## src/rtl/sipo_ctrl_pkg.sv

```systemverilog
// Shared types and helpers for the SIPO word receive controller.
// Holds the FSM state encoding and the bit-counter width helper.
package sipo_ctrl_pkg;

    typedef enum logic [1:0] {
        ST_IDLE   = 2'd0,
        ST_SHIFT  = 2'd1,
        ST_COMMIT = 2'd2
    } state_t;

    // Bits needed to index DATA_WIDTH serial positions (ceil(log2(w)), minimum 1).
    function automatic int unsigned bit_cnt_width(input int unsigned w);
        int unsigned n;
        n = 1;
        while ((32'd1 << n) < w) n++;
        return n;
    endfunction

endpackage

```

## src/rtl/sipo_shift_stage.sv

```systemverilog
// Serial-in/parallel-out shift register; falling-edge clocked, first bit ends in MSB.
// Synchronous clear has priority over shifting.
module sipo_shift_stage #(
    parameter int unsigned DATA_WIDTH = 4
) (
    input  logic                  Clk_In,
    input  logic                  Reset_In,
    input  logic                  Clear_In,
    input  logic                  Shift_En_In,
    input  logic                  Serial_Data_In,
    output logic [DATA_WIDTH-1:0] Shift_Data_Out
);

    always_ff @(negedge Clk_In or posedge Reset_In) begin
        if (Reset_In) begin
            Shift_Data_Out <= '0;
        end else if (Clear_In) begin
            Shift_Data_Out <= '0;
        end else if (Shift_En_In) begin
            Shift_Data_Out <= {Shift_Data_Out[DATA_WIDTH-2:0], Serial_Data_In};
        end
    end

endmodule

```

## src/rtl/sipo_word_receive_controller.sv

```systemverilog
// Frames serial bits into DATA_WIDTH-bit words and commits them into a one-entry
// valid/ready holding register, flagging overrun and counting committed words.
module sipo_word_receive_controller
    import sipo_ctrl_pkg::*;
#(
    parameter int unsigned DATA_WIDTH = 4,
    parameter int unsigned CNT_WIDTH  = 8
) (
    input  logic                  Clk_In,
    input  logic                  Reset_In,
    input  logic                  Enable_In,
    input  logic                  Start_In,
    input  logic                  Serial_Valid_In,
    input  logic                  Serial_Data_In,
    input  logic                  Word_Ready_In,
    output logic [DATA_WIDTH-1:0] Word_Data_Out,
    output logic                  Word_Valid_Out,
    output logic                  Busy_Out,
    output logic                  Overrun_Out,
    input  logic                  Clear_Overrun_In,
    output logic [CNT_WIDTH-1:0]  Word_Count_Out
);

    localparam int unsigned BW = bit_cnt_width(DATA_WIDTH);
    localparam logic [BW-1:0] LAST_BIT = BW'(DATA_WIDTH - 1);

    state_t                  state;
    logic [BW-1:0]           bit_cnt;
    logic [DATA_WIDTH-1:0]   shreg;
    logic                    sh_clear;
    logic                    sh_en;
    logic                    commit_now;
    logic                    can_load;
    logic                    last_bit;

    // Start_In always restarts assembly, so it also discards a strobe on the same edge.
    always_comb begin
        sh_clear   = !Enable_In || Start_In;
        sh_en      = Enable_In && !Start_In && (state == ST_SHIFT) && Serial_Valid_In;
        commit_now = Enable_In && (state == ST_COMMIT);
        can_load   = !Word_Valid_Out || Word_Ready_In;
        last_bit   = (bit_cnt == LAST_BIT);
    end

    sipo_shift_stage #(
        .DATA_WIDTH(DATA_WIDTH)
    ) u_shift (
        .Clk_In        (Clk_In),
        .Reset_In      (Reset_In),
        .Clear_In      (sh_clear),
        .Shift_En_In   (sh_en),
        .Serial_Data_In(Serial_Data_In),
        .Shift_Data_Out(shreg)
    );

    assign Busy_Out = (state != ST_IDLE);

    always_ff @(negedge Clk_In or posedge Reset_In) begin
        if (Reset_In) begin
            state          <= ST_IDLE;
            bit_cnt        <= '0;
            Word_Data_Out  <= '0;
            Word_Valid_Out <= 1'b0;
            Overrun_Out    <= 1'b0;
            Word_Count_Out <= '0;
        end else begin
            // A commit on the same edge as an accept keeps Valid high with the new word.
            if (commit_now && can_load) begin
                Word_Data_Out  <= shreg;
                Word_Valid_Out <= 1'b1;
                Word_Count_Out <= Word_Count_Out + 1'b1;
            end else if (Word_Valid_Out && Word_Ready_In) begin
                Word_Valid_Out <= 1'b0;
            end

            if (commit_now && !can_load) begin
                Overrun_Out <= 1'b1;
            end else if (Clear_Overrun_In) begin
                Overrun_Out <= 1'b0;
            end

            if (!Enable_In) begin
                state   <= ST_IDLE;
                bit_cnt <= '0;
            end else begin
                case (state)
                    ST_IDLE: begin
                        if (Start_In) begin
                            state   <= ST_SHIFT;
                            bit_cnt <= '0;
                        end
                    end
                    ST_SHIFT: begin
                        if (Start_In) begin
                            bit_cnt <= '0;
                        end else if (Serial_Valid_In) begin
                            if (last_bit) begin
                                state   <= ST_COMMIT;
                                bit_cnt <= '0;
                            end else begin
                                bit_cnt <= bit_cnt + 1'b1;
                            end
                        end
                    end
                    ST_COMMIT: begin
                        state   <= Start_In ? ST_SHIFT : ST_IDLE;
                        bit_cnt <= '0;
                    end
                    default: begin
                        state   <= ST_IDLE;
                        bit_cnt <= '0;
                    end
                endcase
            end
        end
    end

endmodule

```

## config.mk

```make
export PLATFORM = asap7
export DESIGN_NAME = sipo_word_receive_controller
export DESIGN_NICKNAME = d
export VERILOG_FILES = /design/src/rtl/sipo_ctrl_pkg.sv /design/src/rtl/sipo_shift_stage.sv /design/src/rtl/sipo_word_receive_controller.sv
export SDC_FILE = /design/constraint.sdc
export NUM_CORES = 1
export LEC_CHECK = 0
export BUFFER_PORTS_ARGS = -buffer_cell BUFx4_ASAP7_75t_R
export CAP_MARGIN = 20
export CORE_MARGIN = 1
export CORE_UTILIZATION = 54
export CORNER = TC
export DETAILED_ROUTE_END_ITERATION = 8
export PLACE_DENSITY = 0.83
export SLEW_MARGIN = 20
export SYNTH_ARGS = -nofsm -noshare
export SYNTH_HDL_FRONTEND = slang
export SYNTH_SLANG_ARGS = --single-unit
```

## constraint.sdc

```tcl
# times in ps, capacitances in fF
create_clock -name Clk_In -period 330 [get_ports Clk_In]
set_input_delay 66 -clock Clk_In [delete_from_list [all_inputs] [get_ports Clk_In]]
set_output_delay 66 -clock Clk_In [all_outputs]
set_load 0.5 [all_outputs]
```

==> impl_metrics.ini <==
[outcome]
status = finished with violations
violations = setup timing

[global_routing]
grtUsagem2_pct = 15.9
grt_max_degree = 23
grt_overflow = 0
grt_use_total_pct = 8.81
grt_util_m3_pct = 19.3
grt_util_m4_pct = 3.43
grt_pass1_wl_um = 582
grt-busiest-layer = M3
grt_pass1_vias = 1343

[critical_path]
worstSetupStartpointType = flip-flop
crit_buf_inv = 2
end_kind = primary output
critPathMaxFanout = 2
cp_slowest_cell = DFFASRHQNx1
path_delay_family = flip-flops
cpPeakStageDelay_ps = 66
worstPathRequired_ps = 264
cp_cell_sequence = INVx1 > BUFx4f
worstPathArrival_ps = 343
crit_type = reg2out

[drt]
ant_nets = 0
firstDrtPassIters = 2
routedWlPerCell_um = 1.52
vias = 1372
routed_wl_um = 375
vias_per_cell = 5.58
drtIter0Drc = 25
drc = 0

[logic_synthesis]
synth_area_leaders = DFFASRHQNx1, INVx1, OAI22x1
yosysTopAreaCell = DFFASRHQNx1
ys_seq_elements = 22
async_flop_share_pct = 100
postSynthAreaPerCell_sq_um = 0.152
synth-warning-count = 1
synth.distinct_cells = 22
ys_seq_area_share_pct = 53.3
synthTopCellsByCount = INVx1, DFFASRHQNx1
synth.top_cell.area_share_pct = 53.3
ys.flop_type = DFFASRHQNx1
syn-cell-area_sq_um = 15.6
synth_most_common_cell = INVx1
synthCells = 103

[cts]
insertion_delay_ps = 69
htree_levels = 1
numClockSinks = 22
cts.path.max_buffers = 2
cts_root_buf = BUFx2
postCtsHoldBufs = 0
tritoncts = built
cts_made_buffers = 3
clk_pin_slew_ps = 19

[power_and_ir_drop]
p_comb_share_pct = 9.5
p_leak_uw = 0.0263
p_sw_share_pct = 36.1
sequentialPowerShare_pct = 29.9
clockPowerShare_pct = 60.6
p_switching_uw = 61.6
power_density_nw_per_um2 = 6710
p_int_uw = 109
p_total_uw = 171
vdd_drop_max_mv = 5.57

[timing]
report.final.slew_viol_count = 0
worst_slew_pin_slew_ps = 66.2
maxSlewHeadroom_pct = 79.3
hold_violations = 0
setup_violations = 19
rsz0062_at_grt = yes
final.setup_skew_ps = 9.77
setup_ws_ps = -78.9

[die]
dieArea_sq_um = 54.5
die_h_um = 7.38
pin_count = 23
coreArea_sq_um = 27.4
fp.dieW_um = 7.38
rows = 19
initial_utilization_pct = 57.0

[layout]
syn_to_final_growth_pct = 62.5
fillerInstances = 80
antenna_cells = 0
fin_util_pct = 92.7
final_nets = 217
drive_gt1_share_pct = 43.3

[job]
maxCapViolCount = 0

[placed_design]
dp_hpwl_um = 207
io_buffers = 22
gp_congestion = 0.481

[min_path]
hold_path.class = reg2reg
-- area by class of cell --
type | instances | area [sq um] | share of cell area (%)
tie cells | 22 | 0.962 | 3.78
multi-input cells | 49 | 5.63 | 22.1
inverters | 26 | 1.28 | 5.05
repair buffers | 63 | 6.49 | 25.5
clock buffers | 4 | 0.656 | 2.58
flip-flops and latches | 22 | 8.34 | 32.8
clock inverters | 22 | 0.962 | 3.78
well taps | 38 | 1.11 | 4.36
-- kinds of logic (layout without fill, tap and decap cells) --
family | count (synthesis) | after routing | share of synthesized area (%)
XOR/XNOR | 7 | 7 | 7.36
other | 1 | 22 | 0.280
flip-flops | 22 | 22 | 53.3
AND/OR/NAND/NOR | 28 | 28 | 17.3
AO/OA/AOI/OAI | 14 | 14 | 10.9
buffers and inverters | 31 | 115 | 10.8
-- final timing paths --
kind | to | startpoint | cells past startpoint | slack [ps]
max | Word_Count_Out[4] | Word_Count_Out[4] | 2 | -79
min | u_shift.Shift_Data_Out[3] | u_shift.Shift_Data_Out[3] | 1 | 57
max reg2reg | Word_Count_Out[7] | state[1] | 5 | 65
min reg2reg | u_shift.Shift_Data_Out[3] | u_shift.Shift_Data_Out[3] | 1 | 57
max in group asynchronous | bit_cnt[0] | Reset_In | 3 | 107
min in group asynchronous | Word_Data_Out[2] | Reset_In | 3 | 192
-- layout by cell type, fill, tap and decap left out, drive strengths merged --
cell | synthesis | final
AND2 | 4 | 4
AND3 | 4 | 4
AND4 | 1 | 1
BUF | 4 | 67
DFFASRHQN | 22 | 22
INV | 27 | 48
NAND2 | 6 | 6
NOR2 | 1 | 1
OA21 | 5 | 5
OAI21 | 4 | 4
OAI22 | 5 | 5
OR3 | 5 | 5
OR4 | 4 | 4
OR5 | 3 | 3
TIEHI | 1 | 22
XNOR2 | 6 | 6
XOR2 | 1 | 1
-- through the flow --
stage          area, sq um  hold WS [ps]  setup slack (ps)  std cells  TNS [ps]
3_3_place_gp          21.9          57.2             -75.6        206     -1204
2_1_floorplan         16.8          54.7             -55.0        124      -411
4_1_cts               24.7          56.9             -77.8        240      -976
3_5_place_dp          21.9          57.6             -79.2        206     -1229
6_report              25.4          56.8             -78.9        246     -1020
5_1_grt               25.4          57.5             -84.8        246     -1118
-- what timing repair did --
action                     in CTS  in global routing
setup buffers                   9                  6
setup endpoints to repair      20                 18
pin swaps                       7                  6
hold endpoints to repair        0                  0
resized for setup              19                  6
-- per-layer routing --
layer	wire [um]	up-vias	share of wire, %
M7	0	-	0
M6	0	0	0
M5	21	0	5.6
M4	36	32	9.6
M3	203	99	54
M2	112	733	30
M1	-	508	-
-- state kept, by name (all words and copies together) (netlist names) --
signal,flops
state,2
Overrun_Out,1
Word_Valid_Out,1
u_shift.Shift_Data_Out,4
Word_Count_Out,8
bit_cnt,2
Word_Data_Out,4
-- power groups by stage --
stage	logic, uW	registers, uW	clock network [uW]
global placement	14.3	52.3	15.8
global route	16.9	51.0	109
CTS	15.3	51.1	100
finish	16.2	51.0	103
floorplan	8.46	52.2	15.8
detailed placement	14.5	52.3	15.8
(Power assumes the default switching activity.)
